`config.mk`:
```
export PLATFORM = asap7
export DESIGN_NAME = alu_pipe_flat
export DESIGN_NICKNAME = d
export VERILOG_FILES = /design/src/rtl/alu_pipe_pkg.sv /design/src/rtl/alu_pipe_if.sv /design/src/rtl/alu_pipe_blk.sv /design/src/rtl/alu_pipe.sv /design/src/flat_wrapper.sv
export SDC_FILE = /design/constraint.sdc
export NUM_CORES = 1
export LEC_CHECK = 0
export ABC_AREA = 1
export BUFFER_PORTS_ARGS = -buffer_cell BUFx2_ASAP7_75t_R
export CORE_MARGIN = 1
export CORE_UTILIZATION = 61
export CORNER = TC
export DETAILED_ROUTE_END_ITERATION = 10
export GPL_ROUTABILITY_DRIVEN = 0
export PLACE_DENSITY = 0.84
export SLEW_MARGIN = 20
export SYNTH_ARGS = -nofsm -noshare
export SYNTH_HDL_FRONTEND = slang
export SYNTH_SLANG_ARGS = --single-unit
```
`constraint.sdc`:
```
# times in ps, capacitances in fF
create_clock -name clk -period 1010 [get_ports clk]
set_clock_uncertainty 5 [all_clocks]
set_input_delay 101 -clock clk [delete_from_list [all_inputs] [get_ports clk]]
set_output_delay 101 -clock clk [all_outputs]
set_load 0.5 [all_outputs]
```
`src/rtl/alu_pipe_pkg.sv`:
```
// Shared opcodes, flag bit positions and the NZVC flag record for alu_pipe.
package alu_pipe_pkg;

    localparam logic [3:0] OpXor  = 4'b0000;
    localparam logic [3:0] OpXnor = 4'b0001;
    localparam logic [3:0] OpAdd  = 4'b0010;
    localparam logic [3:0] OpSub  = 4'b0011;
    localparam logic [3:0] OpOr   = 4'b0100;
    localparam logic [3:0] OpNor  = 4'b0101;
    localparam logic [3:0] OpAnd  = 4'b0110;
    localparam logic [3:0] OpZero = 4'b0111;
    localparam logic [3:0] OpLsl  = 4'b1000;
    localparam logic [3:0] OpLsr  = 4'b1001;
    localparam logic [3:0] OpAsr  = 4'b1010;

    localparam int unsigned FlagN = 3;
    localparam int unsigned FlagZ = 2;
    localparam int unsigned FlagV = 1;
    localparam int unsigned FlagC = 0;

    typedef struct packed {
        logic n;
        logic z;
        logic v;
        logic c;
    } flags_t;

endpackage

```
`src/rtl/alu_pipe_if.sv`:
```
// Operand/result handshake bundle between the execute muxes, alu_pipe and writeback.
interface alu_pipe_if #(
    parameter int unsigned WIDTH = 64
) ();
    logic             in_valid;
    logic             in_ready;
    logic [WIDTH-1:0] in_a;
    logic [WIDTH-1:0] in_b;
    logic [3:0]       in_op;
    logic             in_cin;
    logic             in_use_carry;
    logic             in_set_flags;
    logic             out_valid;
    logic             out_ready;
    logic [WIDTH-1:0] out_result;
    logic             out_n;
    logic             out_z;
    logic             out_v;
    logic             out_c;
    logic [3:0]       flags;

    modport master (
        output in_valid, in_a, in_b, in_op, in_cin, in_use_carry, in_set_flags, out_ready,
        input  in_ready, out_valid, out_result, out_n, out_z, out_v, out_c, flags
    );

    modport slave (
        input  in_valid, in_a, in_b, in_op, in_cin, in_use_carry, in_set_flags, out_ready,
        output in_ready, out_valid, out_result, out_n, out_z, out_v, out_c, flags
    );
endinterface

```
`src/rtl/alu_pipe_blk.sv`:
```
// One carry-select slice: group generate/propagate plus sums for block carry-in 0 and 1.
module alu_pipe_blk #(
    parameter int unsigned BLK = 8
) (
    input  logic [BLK-1:0] a,
    input  logic [BLK-1:0] b,
    output logic           g,
    output logic           p,
    output logic [BLK-1:0] sum0,
    output logic [BLK-1:0] sum1
);
    logic [BLK:0] raw;

    assign raw  = {1'b0, a} + {1'b0, b};
    assign sum0 = raw[BLK-1:0];
    assign g    = raw[BLK];
    assign sum1 = raw[BLK-1:0] + BLK'(1);
    // A carry-in ripples straight through only when every bit pair differs.
    assign p    = &(a ^ b);
endmodule

```
`src/rtl/alu_pipe.sv`:
```
// Two-stage pipelined ALU with architectural NZVC register and valid/ready on both sides.
// Define ALU_PIPE_SHIFT_EN to enable the LSL/LSR/ASR opcodes.
module alu_pipe
    import alu_pipe_pkg::*;
#(
    parameter int unsigned WIDTH = 64,
    parameter int unsigned BLK   = 8
) (
    input logic       clk,
    input logic       rst_n,
    alu_pipe_if.slave bus
);
    localparam int unsigned NBLK = WIDTH / BLK;

    logic             s1_valid_q, s1_cin_q, s1_set_q;
    logic [WIDTH-1:0] s1_a_q, s1_b_q;
    logic [3:0]       s1_op_q;
    logic             s2_valid_q;
    logic [WIDTH-1:0] s2_result_q;
    flags_t           s2_flags_q, flags_q;

    logic hazard, s1_adv, accept;

    // A carry consumer must wait until the flag-setting op ahead of it has committed.
    assign hazard       = s1_valid_q & s1_set_q & bus.in_valid & bus.in_use_carry;
    assign s1_adv       = s1_valid_q & (~s2_valid_q | bus.out_ready);
    assign bus.in_ready = (~s1_valid_q | s1_adv) & ~hazard;
    assign accept       = bus.in_valid & bus.in_ready;

    logic             is_arith;
    logic [WIDTH-1:0] b_eff, sum0, sum1, arith_sum, res;
    logic [NBLK-1:0]  blk_g, blk_p;
    logic             carry_out, carry_msb;
    flags_t           res_flags;

    assign is_arith = (s1_op_q == OpAdd) || (s1_op_q == OpSub);
    assign b_eff    = (s1_op_q == OpSub) ? ~s1_b_q : s1_b_q;

    for (genvar i = 0; i < NBLK; i++) begin : g_blk
        alu_pipe_blk #(.BLK(BLK)) u_blk (
            .a    (s1_a_q[i*BLK +: BLK]),
            .b    (b_eff[i*BLK +: BLK]),
            .g    (blk_g[i]),
            .p    (blk_p[i]),
            .sum0 (sum0[i*BLK +: BLK]),
            .sum1 (sum1[i*BLK +: BLK])
        );
    end

    // Block-level lookahead over the group g/p terms selects each block's candidate sum.
    always_comb begin
        logic blk_carry;
        blk_carry = s1_cin_q;
        arith_sum = '0;
        for (int i = 0; i < NBLK; i++) begin
            arith_sum[i*BLK +: BLK] = blk_carry ? sum1[i*BLK +: BLK] : sum0[i*BLK +: BLK];
            blk_carry = blk_g[i] | (blk_p[i] & blk_carry);
        end
        carry_out = blk_carry;
    end

    assign carry_msb = arith_sum[WIDTH-1] ^ s1_a_q[WIDTH-1] ^ b_eff[WIDTH-1];

`ifdef ALU_PIPE_SHIFT_EN
    localparam int unsigned ShW = $clog2(WIDTH);
    logic [ShW-1:0] amt;
    assign amt = s1_b_q[ShW-1:0];
`endif

    always_comb begin
        res = '0;
        case (s1_op_q)
            OpXor:  res = s1_a_q ^ s1_b_q;
            OpXnor: res = ~(s1_a_q ^ s1_b_q);
            OpAdd,
            OpSub:  res = arith_sum;
            OpOr:   res = s1_a_q | s1_b_q;
            OpNor:  res = ~(s1_a_q | s1_b_q);
            OpAnd:  res = s1_a_q & s1_b_q;
`ifdef ALU_PIPE_SHIFT_EN
            OpLsl:  res = s1_a_q << amt;
            OpLsr:  res = s1_a_q >> amt;
            OpAsr:  res = $signed(s1_a_q) >>> amt;
`endif
            default: res = '0;
        endcase
        res_flags.n = res[WIDTH-1];
        res_flags.z = ~|res;
        res_flags.v = is_arith ? (carry_msb ^ carry_out) : flags_q.v;
        res_flags.c = is_arith ? carry_out : flags_q.c;
    end

    always_ff @(posedge clk or negedge rst_n) begin
        if (!rst_n) begin
            s1_valid_q  <= 1'b0;
            s1_a_q      <= '0;
            s1_b_q      <= '0;
            s1_op_q     <= '0;
            s1_cin_q    <= 1'b0;
            s1_set_q    <= 1'b0;
            s2_valid_q  <= 1'b0;
            s2_result_q <= '0;
            s2_flags_q  <= '0;
            flags_q     <= '0;
        end else begin
            if (accept) begin
                s1_valid_q <= 1'b1;
                s1_a_q     <= bus.in_a;
                s1_b_q     <= bus.in_b;
                s1_op_q    <= bus.in_op;
                s1_cin_q   <= bus.in_use_carry ? flags_q.c : bus.in_cin;
                s1_set_q   <= bus.in_set_flags;
            end else if (s1_adv) begin
                s1_valid_q <= 1'b0;
            end
            if (s1_adv) begin
                s2_valid_q  <= 1'b1;
                s2_result_q <= res;
                s2_flags_q  <= res_flags;
                if (s1_set_q) begin
                    flags_q <= res_flags;
                end
            end else if (bus.out_ready) begin
                s2_valid_q <= 1'b0;
            end
        end
    end

    assign bus.out_valid  = s2_valid_q;
    assign bus.out_result = s2_result_q;
    assign bus.out_n      = s2_flags_q.n;
    assign bus.out_z      = s2_flags_q.z;
    assign bus.out_v      = s2_flags_q.v;
    assign bus.out_c      = s2_flags_q.c;
    assign bus.flags      = flags_q;
endmodule

```
`src/flat_wrapper.sv`:
```
// flat-port wrapper written by rule: the top's interface ports become plain ports
module alu_pipe_flat import alu_pipe_pkg::*;
#(
    parameter int unsigned WIDTH = 64,
    parameter int unsigned BLK   = 8
)
  (clk, rst_n, bus_in_valid, bus_in_a, bus_in_b, bus_in_op, bus_in_cin, bus_in_use_carry, bus_in_set_flags, bus_out_ready, bus_in_ready, bus_out_valid, bus_out_result, bus_out_n, bus_out_z, bus_out_v, bus_out_c, bus_flags);
  alu_pipe_if #(.WIDTH(WIDTH)) bus_i ();
  input logic clk;
  input logic rst_n;
  input wire logic [$bits(bus_i.in_valid)-1:0] bus_in_valid;
  input wire logic [$bits(bus_i.in_a)-1:0] bus_in_a;
  input wire logic [$bits(bus_i.in_b)-1:0] bus_in_b;
  input wire logic [$bits(bus_i.in_op)-1:0] bus_in_op;
  input wire logic [$bits(bus_i.in_cin)-1:0] bus_in_cin;
  input wire logic [$bits(bus_i.in_use_carry)-1:0] bus_in_use_carry;
  input wire logic [$bits(bus_i.in_set_flags)-1:0] bus_in_set_flags;
  input wire logic [$bits(bus_i.out_ready)-1:0] bus_out_ready;
  output wire logic [$bits(bus_i.in_ready)-1:0] bus_in_ready;
  output wire logic [$bits(bus_i.out_valid)-1:0] bus_out_valid;
  output wire logic [$bits(bus_i.out_result)-1:0] bus_out_result;
  output wire logic [$bits(bus_i.out_n)-1:0] bus_out_n;
  output wire logic [$bits(bus_i.out_z)-1:0] bus_out_z;
  output wire logic [$bits(bus_i.out_v)-1:0] bus_out_v;
  output wire logic [$bits(bus_i.out_c)-1:0] bus_out_c;
  output wire logic [$bits(bus_i.flags)-1:0] bus_flags;
  assign bus_i.in_valid = bus_in_valid;
  assign bus_i.in_a = bus_in_a;
  assign bus_i.in_b = bus_in_b;
  assign bus_i.in_op = bus_in_op;
  assign bus_i.in_cin = bus_in_cin;
  assign bus_i.in_use_carry = bus_in_use_carry;
  assign bus_i.in_set_flags = bus_in_set_flags;
  assign bus_i.out_ready = bus_out_ready;
  assign bus_in_ready = bus_i.in_ready;
  assign bus_out_valid = bus_i.out_valid;
  assign bus_out_result = bus_i.out_result;
  assign bus_out_n = bus_i.out_n;
  assign bus_out_z = bus_i.out_z;
  assign bus_out_v = bus_i.out_v;
  assign bus_out_c = bus_i.out_c;
  assign bus_flags = bus_i.flags;
  alu_pipe #(.WIDTH(WIDTH), .BLK(BLK)) u_core (.clk(clk), .rst_n(rst_n), .bus(bus_i));
endmodule
```
==> summary.md, run 1 <==
| Metric | Value |
|---|---|
| Die Y | 22.6 µm |
| Root buf cell | BUFx4 |
| # nets final | 2626 |
| Power share of the clock group | 14.7% |
| Status | complete, no violations |
| Achievable Freq | 1090 MHz |
| Clk Latency, worst-skew pair | 106 ps |
| Vias in the first global route | 18348 |
| Period utilization | 90.7% |
| Switching power | 0.623 mW |
| Internal power | 0.824 mW |
| CP Data Arrival Time | 989 ps |
| Seq pwr share | 25.9% |
| CTS sink count | 207 |
| Cts bufs inserted | 27 |
| PostCTS Resize Cnt | 0 |
| R2R Path End | u_core.bus.out_z |
| Ys Warns | 1 |
| Port Buf Inserts | 212 |
| Sequential share of the synthesized area | 30.4% |
| # DRC | 0 |
| Relative slew slack | 27.1% |
| XOR/XNOR Fraction of Synth Area | 8.69% |
| Yosys reg bits | 207 |
| Final Critical Period | 916 ps |
| Post-synthesis simple-gate area fraction | 26.8% |
| H-tree levels | 1 |
| CORE AREA | 416 µm² |
| Die area | 510 µm² |
| Least-Margin Pin Slew | 233 ps |
| Max Slew Vio Count | 0 |
| Crit path required time | 1083 ps |
| Worst Setup EP | u_core.bus.out_z |
| Peak VDD IR | 1.85 mV |
| Setup TNS | 0 ps |
| Top-count cell post-synth | NOR2x1 |
| Layout cell share with drive strength beyond 1 | 24.8% |
| Asr flop ratio synth | 100% |
| Pleak | 187 nW |
| Area contributors post-synth | DFFASRHQNx1 30%, NOR2x1 10%, AO21x1 8.1%, XOR2x2 6.1%, NAND2x1 4.9% |
| Yosys top cell by area | DFFASRHQNx1 |
| Largest net degree at the start of global routing | 110 |
| Area of the multi-input gates | 159 µm² |
| Routed Antenna Nets | 0 |
| Area share of fa/ha/maj cells after synthesis | 2.18% |
| Ports | 213 |
| Yosys top cell area share | 30.4% |
| Post-route cell area | 288 µm² |
| RSZ-0062 raised after global routing | no |
| Starting Density | 62.2% |
| Main combinational cell family by area after synthesis | simple AND/OR/NAND/NOR gates |
| PD cells | 5020 mW/mm² |
| Final hold slack | 8.40 ps |
| Average cell area after synthesis | 0.123 µm² |
| Grt total ovfl | 0 |
| Routed WL | 6.24 mm |
| Max_cap viols | 0 |
| R2r startpoint | u_core.s1_op_q[3] |
| Initial DRT Pass Iterations | 4 |
| Worst-path fanout max | 36 |
| Post-synthesis cell area | 259 µm² |
| Fill cells | 2269 |
| Clock-pin slew on the worst setup and hold paths | 15 ps |
| Via count | 19953 |
| PnR Total Power | 1.45 mW |
| Reg area | 78.5 µm² |
| Initial DRC count | 427 |
| Hold Fails Final Rpt | 0 |
| Part of the power in combinational logic | 59.4% |
| Clk buf depth | 3 |
| Hold Path Class | input pin to asynchronous set/reset pin |
| Crit Path Category | flop to flop |
| Routed wire per std cell | 2.38 µm |
| Layout area overhead | 11.4% |
| CP Launch Point | u_core.s1_op_q[3] |
| Setup bufs post-CTS | 0 |
| Placement Rows | 75 |
| Top FF cell, synth | DFFASRHQNx1 |
| GRT Resource Usage Total | 14.6% |
| Post-Synthesis Cells | 2104 |
| CTS tree | done |
| Final design utilization | 69.3% |
| Compound-Gate Fraction of Synth Area | 23.8% |
| Ant diodes | 0 |
| Sw Share | 43.0% |
| Endpoint class of the critical path | flop |
| Reg-to-reg slack, setup | 94 ps |
| Die width | 22.6 µm |
| Endpoints failing setup | 0 |
| First-pass GRT wire length | 9.58 mm |
| Synth cell count leaders | 304 x NOR2x1, 287 x INVx1, 240 x AO21x1 |
| Dpl hpwl | 4.60 mm |
| Reg2Reg Depth | 24 |
| Post-synthesis cell type count | 37 |
| Dpl cell area | 280 µm² |
| Vias/cell | 7.60 |
| Crit start category | flop |
state kept, by name (all words and copies together) (netlist names):
| name | cells |
|---|---|
| u_core.s1_valid_q | 1 |
| u_core.bus.out_valid | 1 |
| u_core.s1_a_q | 64 |
| u_core.s1_cin_q | 1 |
| u_core.bus.flags | 4 |
| u_core.bus.out_n | 1 |
| u_core.s1_op_q | 4 |
| u_core.s1_set_q | 1 |
| u_core.bus.out_v | 1 |
| u_core.bus.out_z | 1 |
| u_core.bus.out_c | 1 |
| u_core.s1_b_q | 64 |
| u_core.bus.out_result | 63 |
worst max-delay path: stages (launching register included):
cell         delay (ps)
DFFASRHQNx1          77
AND2x2               63
NAND2x2              37
BUFx3                69
XOR2x2               46
AND2x2               24
FAx1                 32
FAx1                 29
INVx1                22
FAx1                 79
NAND2x1              21
OR4x1                37
INVx1                13
OAI21x1              17
AOI21x1              34
OAI21x1              22
NAND2x1              65
INVx1                49
NOR2x1               23
OAI21x1              15
NOR2x1               15
NAND2x1              15
NOR3x1               17
NAND2x1              15
AOI21x1              13
power by group through the flow:
stage	clock network (mW)	logic [mW]	registers (mW)
2_1_floorplan	0	0.729	0.364
3_3_place_gp	0	0.838	0.377
3_5_place_dp	0	0.851	0.378
4_1_cts	0.213	0.854	0.374
5_1_grt	0.223	0.896	0.379
6_report	0.213	0.859	0.375
final cells by class:
cell class	count	share of cell area, %
multi-input combinational	1495	55.1
clock inverter	2	0.0607
timing repair buffer	233	6.22
tap	150	1.52
sequential	207	27.2
tie	207	3.14
clock buffer	43	2.28
inverter	289	4.44
through the flow:
step                      instances  setup WS [ps]
after floorplan                2310           75.7
after global placement         2576            138
after detailed placement       2576            116
after CTS                      2622            110
after global routing           2626           56.9
final                          2626           93.9
timing repair:
action / CTS / global route
hold buffers: 1 / 1
endpoints found under the setup margin: 0 / 0
hold endpoints to repair: 1 / 31
worst min path at each step:
stage / startpoint / end / cells past startpoint
final: rst_n / u_core.s1_b_q[14] / 2
after global routing: bus_in_b[62] / u_core.s1_b_q[62] / 2
after CTS: bus_in_b[22] / u_core.s1_b_q[22] / 2
after floorplan: u_core.bus.out_result[51] / u_core.bus.out_result[51] / 1
after detailed placement: u_core.bus.out_result[51] / u_core.bus.out_result[51] / 1
after global placement: u_core.bus.out_result[51] / u_core.bus.out_result[51] / 1
cell families after synthesis:
family,count (synthesis)
buffers and inverters,401
xor gates and xnor gates,140
adders and majority gates,28
and+or+nand+nor,759
other,1
DFF,207
AOI/OAI and AO/OA,568
cell usage in the layout (no fill, tap or decap), types with 18 or more instances in the layout:
| master | Yosys | final |
|---|---|---|
| AND2x2 | 98 | 98 |
| AO21x1 | 240 | 240 |
| NOR2x1 | 304 | 304 |
| AOI22x1 | 34 | 34 |
| BUFx8 | 0 | 29 |
| OA21x2 | 28 | 28 |
| FAx1 | 27 | 27 |
| XNOR2x2 | 40 | 40 |
| DFFASRHQNx1 | 207 | 207 |
| AO22x1 | 18 | 18 |
| TIEHIx1 | 1 | 207 |
| XOR2x2 | 99 | 99 |
| OA22x2 | 26 | 26 |
| AND3x1 | 105 | 105 |
| OAI21x1 | 94 | 94 |
| OR3x1 | 47 | 47 |
| AO32x1 | 18 | 18 |
| BUFx2 | 103 | 221 |
| INVx1 | 287 | 279 |
| NAND2x1 | 144 | 144 |
| AOI21x1 | 79 | 79 |
| NAND3x1 | 19 | 19 |
per-layer routing:
metal | wire, µm | track usage, %
M6 | 0 | 0
M5 | 235 | 3.11
M2 | 2040 | 33.8
M4 | 903 | 4.04
M3 | 3060 | 30.3
M7 | 0 | 0
Note: power is estimated with default switching activity, not from simulation.
==> inputs of run 2 (changes only) <==
--- a/config.mk
+++ b/config.mk
@@ -12,8 +12,11 @@
 export CORNER = TC
 export DETAILED_ROUTE_END_ITERATION = 10
 export GPL_ROUTABILITY_DRIVEN = 0
-export PLACE_DENSITY = 0.84
+export PLACE_DENSITY = 0.83
+export RECOVER_POWER = 50
 export SLEW_MARGIN = 20
 export SYNTH_ARGS = -nofsm -noshare
 export SYNTH_HDL_FRONTEND = slang
+export SYNTH_HIERARCHICAL = 1
+export SYNTH_MINIMUM_KEEP_SIZE = 0
 export SYNTH_SLANG_ARGS = --single-unit
==> summary.md, run 2 <==
| Metric | Value |
|---|---|
| Yosys reg bits | 207 |
| Peak VDD IR | 3.57 mV |
| CTS Hold Buffers Added | 0 |
| Post-Synthesis Cells | 2491 |
| Port Buf Inserts | 212 |
| Max_cap viols | 0 |
| Vias/cell | 7.20 |
| Ant diodes | 0 |
| Most common cell on crit path | AOI21x1 |
| Ys Warns | 41 |
| Area contributors post-synth | DFFASRHQNx1 27%, XOR2x2 11%, NOR2x1 9.3%, AO21x1 7.9%, NAND2x1 7.3% |
| Layout cell share with drive strength beyond 1 | 25.1% |
| Root buf cell | BUFx8 |
| Post-route cell area | 323 µm² |
| Die area | 576 µm² |
| Fill cells | 2548 |
| RSZ-0062 raised after global routing | no |
| Die Y | 24.0 µm |
| Final Critical Period | 958 ps |
| Cts bufs inserted | 15 |
| Die width | 24.0 µm |
| Average cell area after synthesis | 0.119 µm² |
| Crit path required time | 1066 ps |
| First-pass GRT wire length | 10.4 mm |
| Slowest CP cell | DFFASRHQNx1 |
| Starting Density | 61.4% |
| Leading cell types in the layout, fill and taps excluded | 380 x INVx1, 315 x NOR2x1, 267 x AO21x1 |
| PostCTS Resize Cnt | 0 |
| Vias in the first global route | 20340 |
| Dpl cell area | 317 µm² |
| Hold Path Class | input pin to flop |
| Layout area overhead | 9.26% |
| Relative slew slack | 8.28% |
| CORE AREA | 481 µm² |
| Placement Rows | 81 |
| Routed wire per std cell | 2.21 µm |
| Clock-pin slew on the worst setup and hold paths | 14 ps |
| PD cells | 5160 mW/mm² |
| Period utilization | 94.8% |
| GRT Resource Usage Total | 13.7% |
| PnR worst setup slack | 52.2 ps |
| Largest net degree at the start of global routing | 96 |
| CP Data Arrival Time | 1014 ps |
| Hold Fails Final Rpt | 0 |
| Grt total ovfl | 0 |
| Endpoints failing setup | 0 |
| Ports | 213 |
| Post-synthesis cell type count | 36 |
| Routed WL | 6.62 mm |
| CP max stage delay | 69 ps |
| Achievable Freq | 1040 MHz |
| Yosys top cell by area | DFFASRHQNx1 |
| Dpl hpwl | 5.08 mm |
| Max Slew Vio Count | 0 |
| Synth cell count leaders | 382 x INVx1, 315 x NOR2x1, 267 x AO21x1 |
| # nets final | 2973 |
| Status | complete, no violations |
| Final hold slack | 23.7 ps |
| CTS sink count | 207 |
| Sequential share of the synthesized area | 26.6% |
| Clk buf depth | 3 |
| Top FF cell, synth | DFFASRHQNx1 |
| Crit Path Category | flop to flop |
| Worst-path fanout max | 15 |
| Crit start category | flop |
| Commonest non-fill, non-tap cell in the layout | INVx1 |
| Dpl ws | -7.26 ps |
| Post-synthesis cell area | 295 µm² |
| Asr flop ratio synth | 100% |
| Pleak | 215 nW |
| Least-Margin Pin Slew | 293 ps |
| # DRC | 0 |
| Clk Latency, worst-skew pair | 85 ps |
| Endpoint class of the critical path | flop |
| Initial DRC count | 388 |
| PnR Total Power | 1.66 mW |
| Top-count cell post-synth | INVx1 |
| CTS tree | done |
| Final design utilization | 67.1% |
| Routed Antenna Nets | 0 |
| Initial DRT Pass Iterations | 4 |
| H-tree levels | 1 |
| Via count | 21558 |
| Yosys top cell area share | 26.6% |
-- run 2: changes by cell type in the layout (fill, tap and decap cells not counted), sizes merged, moves of 22 or more --
cell,previous run,this run
AOI21,79,119
OA21,28,50
OA22,26,1
AO21,240,267
AOI22,34,4
NAND3,19,54
XOR2,99,228
INV,291,397
OR3,47,15
NAND2,145,249
-- run 2: through the flow --
stage | setup TNS [ps] | instances
2_1_floorplan | 0 | 2697
3_3_place_gp | 0 | 2965
3_5_place_dp | -13.8 | 2965
4_1_cts | 0 | 2989
5_1_grt | 0 | 2994
6_report | 0 | 2994
-- run 2: timing repair --
item / 4_1_cts / 5_1_grt
setup endpoints to repair: 3 / 4
pin swaps: 1 / 2
setup buffers: 1 / 2
-- run 2: layout make-up --
class	count	area, µm²	area share (%)
well taps	162	4.72	1.46
clock buffers	19	4.90	1.52
multi-input cells	1763	189	58.7
flip-flops and latches	207	78.5	24.3
tie cells	207	9.05	2.81
inverters	394	17.7	5.49
clock inverters	4	0.598	0.185
repair buffers	238	17.9	5.55
-- run 2: final timing paths --
check / slack (ps) / start / end / cells past startpoint
max reg2reg: 52 / u_core/s1_op_q[2] / u_core/bus.out_v / 30
max in group asynchronous: 730 / rst_n / u_core/bus.out_result[55] / 2
min: 24 / bus_out_ready / u_core/bus.out_valid / 2
min in group asynchronous: 48 / rst_n / u_core/s1_b_q[9] / 1
min reg2reg: 57 / u_core/s1_valid_q / u_core/bus.out_valid / 1
max: 52 / u_core/s1_op_q[2] / u_core/bus.out_v / 30
-- run 2: logic make-up (layout without fill, tap and decap cells) --
logic type,Yosys count,after routing,synth area share [%]
compound gates,604,604,21.3
xor+xnor,251,251,13.7
fa+ha+maj,16,16,0.908
buf+inv,520,655,9.34
flops,207,207,26.6
other cells,1,207,0.0148
simple gates,892,892,28.2
-- run 2: per-layer routing --
layer | global-route usage (%) | wire length [µm] | up-vias
M6 | 0 | 0 | 0
M2 | 30.5 | 2260 | 11829
M3 | 30.5 | 3460 | 1299
M1 | - | - | 8272
M4 | 2.98 | 733 | 158
M7 | 0 | 0 | -
M5 | 2.47 | 172 | 0
-- run 2: worst max-delay path: cells and delay by family, from the launching register on --
kind / cells / cell delay (ps)
AO/OA/AOI/OAI: 12 / 365
AND/OR/NAND/NOR: 7 / 192
buffers and inverters: 7 / 161
XOR/XNOR: 3 / 93
flip-flops: 1 / 69
adder cells (fa/ha/maj): 1 / 33
-- run 2: report_power, final --
group,switching (mW),internal [mW]
Combinational,0.607,0.501
Clock,0.0923,0.104
Sequential,0.0568,0.303
==> inputs of run 3 (changes only) <==
--- a/config.mk
+++ b/config.mk
@@ -7,12 +7,13 @@
 export LEC_CHECK = 0
 export ABC_AREA = 1
 export BUFFER_PORTS_ARGS = -buffer_cell BUFx2_ASAP7_75t_R
+export CELL_PAD_IN_SITES_DETAIL_PLACEMENT = 0
+export CELL_PAD_IN_SITES_GLOBAL_PLACEMENT = 1
 export CORE_MARGIN = 1
-export CORE_UTILIZATION = 61
+export CORE_UTILIZATION = 48
 export CORNER = TC
 export DETAILED_ROUTE_END_ITERATION = 10
-export GPL_ROUTABILITY_DRIVEN = 0
-export PLACE_DENSITY = 0.83
+export PLACE_DENSITY_LB_ADDON = 0.1
 export RECOVER_POWER = 50
 export SLEW_MARGIN = 20
 export SYNTH_ARGS = -nofsm -noshare
==> summary.md, run 3 (synthesis gave the netlist of run 2 again) <==
| Metric | Value |
|---|---|
| Root buf cell | BUFx8 |
| Worst-path fanout max | 27 |
| Hold Startpoint | bus_out_ready |
| CP Launch Point | u_core/s1_op_q[2] |
| Hold Fails Final Rpt | 0 |
| Vias in the first global route | 19699 |
| Least-Margin Pin Slew | 288 ps |
| Routed Antenna Nets | 0 |
| Final Critical Period | 951 ps |
| Grt total ovfl | 0 |
| GRT Resource Usage Total | 11.5% |
| Clock-pin slew on the worst setup and hold paths | 15 ps |
| Relative slew slack | 9.86% |
| Layout cell share with drive strength beyond 1 | 25.3% |
| Hold Path Class | input pin to flop |
| Dpl ws | 7.47 ps |
| Setup TNS | 0 ps |
| CTS sink count | 207 |
| Crit start category | flop |
| # DRC | 0 |
| Vias/cell | 7.10 |
| CTS tree | done |
| Largest net degree at the start of global routing | 110 |
| Fill cells | 3461 |
| Routed wire per std cell | 2.32 µm |
| CP Data Arrival Time | 1007 ps |
| Clk Latency, worst-skew pair | 85 ps |
| H-tree levels | 1 |
| Cts bufs inserted | 15 |
| RSZ-0062 raised after global routing | no |
| Starting Density | 48.6% |
| Endpoints failing setup | 0 |
| Max_cap viols | 0 |
| Via count | 21435 |
| Reg area | 78.5 µm² |
| Reg-to-reg slack, setup | 59 ps |
| Max Slew Vio Count | 0 |
| Ant diodes | 0 |
| Placement Rows | 91 |
| CORE AREA | 608 µm² |
| Period utilization | 94.2% |
| Die width | 26.8 µm |
| Status | complete, no violations |
| Endpoint class of the critical path | flop |
| PD cells | 5160 mW/mm² |
| # nets final | 2978 |
| Port Buf Inserts | 212 |
| Die area | 719 µm² |
| Leading cell types in the layout, fill and taps excluded | 380 x INVx1, 315 x NOR2x1, 266 x AO21x1 |
| Peak VDD IR | 1.37 mV |
| Layout area overhead | 9.84% |
| Initial DRT Pass Iterations | 4 |
| CTS Hold Buffers Added | 0 |
| Clk buf depth | 3 |
| First-pass GRT wire length | 10.7 mm |
| Most common cell on crit path | AOI21x1 |
| Area of the multi-input gates | 189 µm² |
| Die Y | 26.8 µm |
| Crit Path Category | flop to flop |
| Final Non-Filler Cells | 3021 |
| R2r startpoint | u_core/s1_op_q[2] |
| Initial DRC count | 436 |
| Ports | 213 |
| Achievable Freq | 1050 MHz |
| Routed WL | 7.00 mm |
| Dpl hpwl | 5.32 mm |
| CP max stage delay | 71 ps |
| Commonest non-fill, non-tap cell in the layout | INVx1 |
| Pleak | 218 nW |
| Final RePlAce weighted congestion | 0.572 |
| Crit path required time | 1066 ps |
| Post-Place Cells | 2985 |
| PnR worst setup slack | 58.8 ps |
| Slowest CP cell | DFFASRHQNx1 |
[run 3: critical path: cells and delay by family, from the launching register on]
kind                     cells  cell delay, ps
AO/OA/AOI/OAI               11             342
AND/OR/NAND/NOR              7             171
buffers and inverters        7             192
XOR/XNOR                     3              89
flip-flops                   1              71
adder cells (fa/ha/maj)      1              32
[run 3: metrics by stage]
| step | hold slack [ps] | area [µm²] | util (%) | power, mW |
|---|---|---|---|---|
| floorplan | 53.9 | 305 | - | 1.33 |
| global placement | 56.2 | 317 | 52.2 | 1.46 |
| detailed placement | 57.2 | 317 | 52.2 | 1.47 |
| CTS | 4.71 | 323 | 53.2 | 1.67 |
| global route | 18.8 | 324 | 53.4 | 1.74 |
| finish | 23.5 | 324 | 53.4 | 1.67 |
[run 3: path summary, 6_finish.rpt]
| kind | endpoint | depth (start not counted) |
|---|---|---|
| max in group asynchronous | u_core/bus.out_result[48] | 4 |
| setup / recovery | u_core/bus.out_v | 29 |
| hold / removal | u_core/bus.out_valid | 2 |
| setup reg to reg | u_core/bus.out_v | 29 |
| hold reg to reg | u_core/bus.out_valid | 1 |
| min in group asynchronous | u_core/s1_b_q[11] | 1 |
[run 3: report_power, final]
group / internal, mW / total [mW] / switching, mW
Sequential: 0.303 / 0.359 / 0.0554
Combinational: 0.503 / 1.11 / 0.605
Clock: 0.112 / 0.207 / 0.0944
[run 3: layout make-up]
cell class,instances,area share (%)
inverter,394,5.46
multi-input combinational,1763,58.4
timing repair buffer,243,5.78
clock inverter,5,0.144
tap,182,1.64
tie,207,2.79
sequential,207,24.2
clock buffer,20,1.64
[run 3: what timing repair did]
item / in CTS / in global routing
endpoints found under the hold margin: 0 / 0
gates resized for setup: 0 / 1
setup buffers: 0 / 4
setup endpoints to repair: 0 / 8
[run 3: per-layer routing]
layer | GRT usage [%] | wire length (µm)
M7 | 0 | 0
M5 | 1.60 | 147
M4 | 2.20 | 529
M2 | 27.4 | 2820
M6 | 0 | 0
M3 | 24.3 | 3510
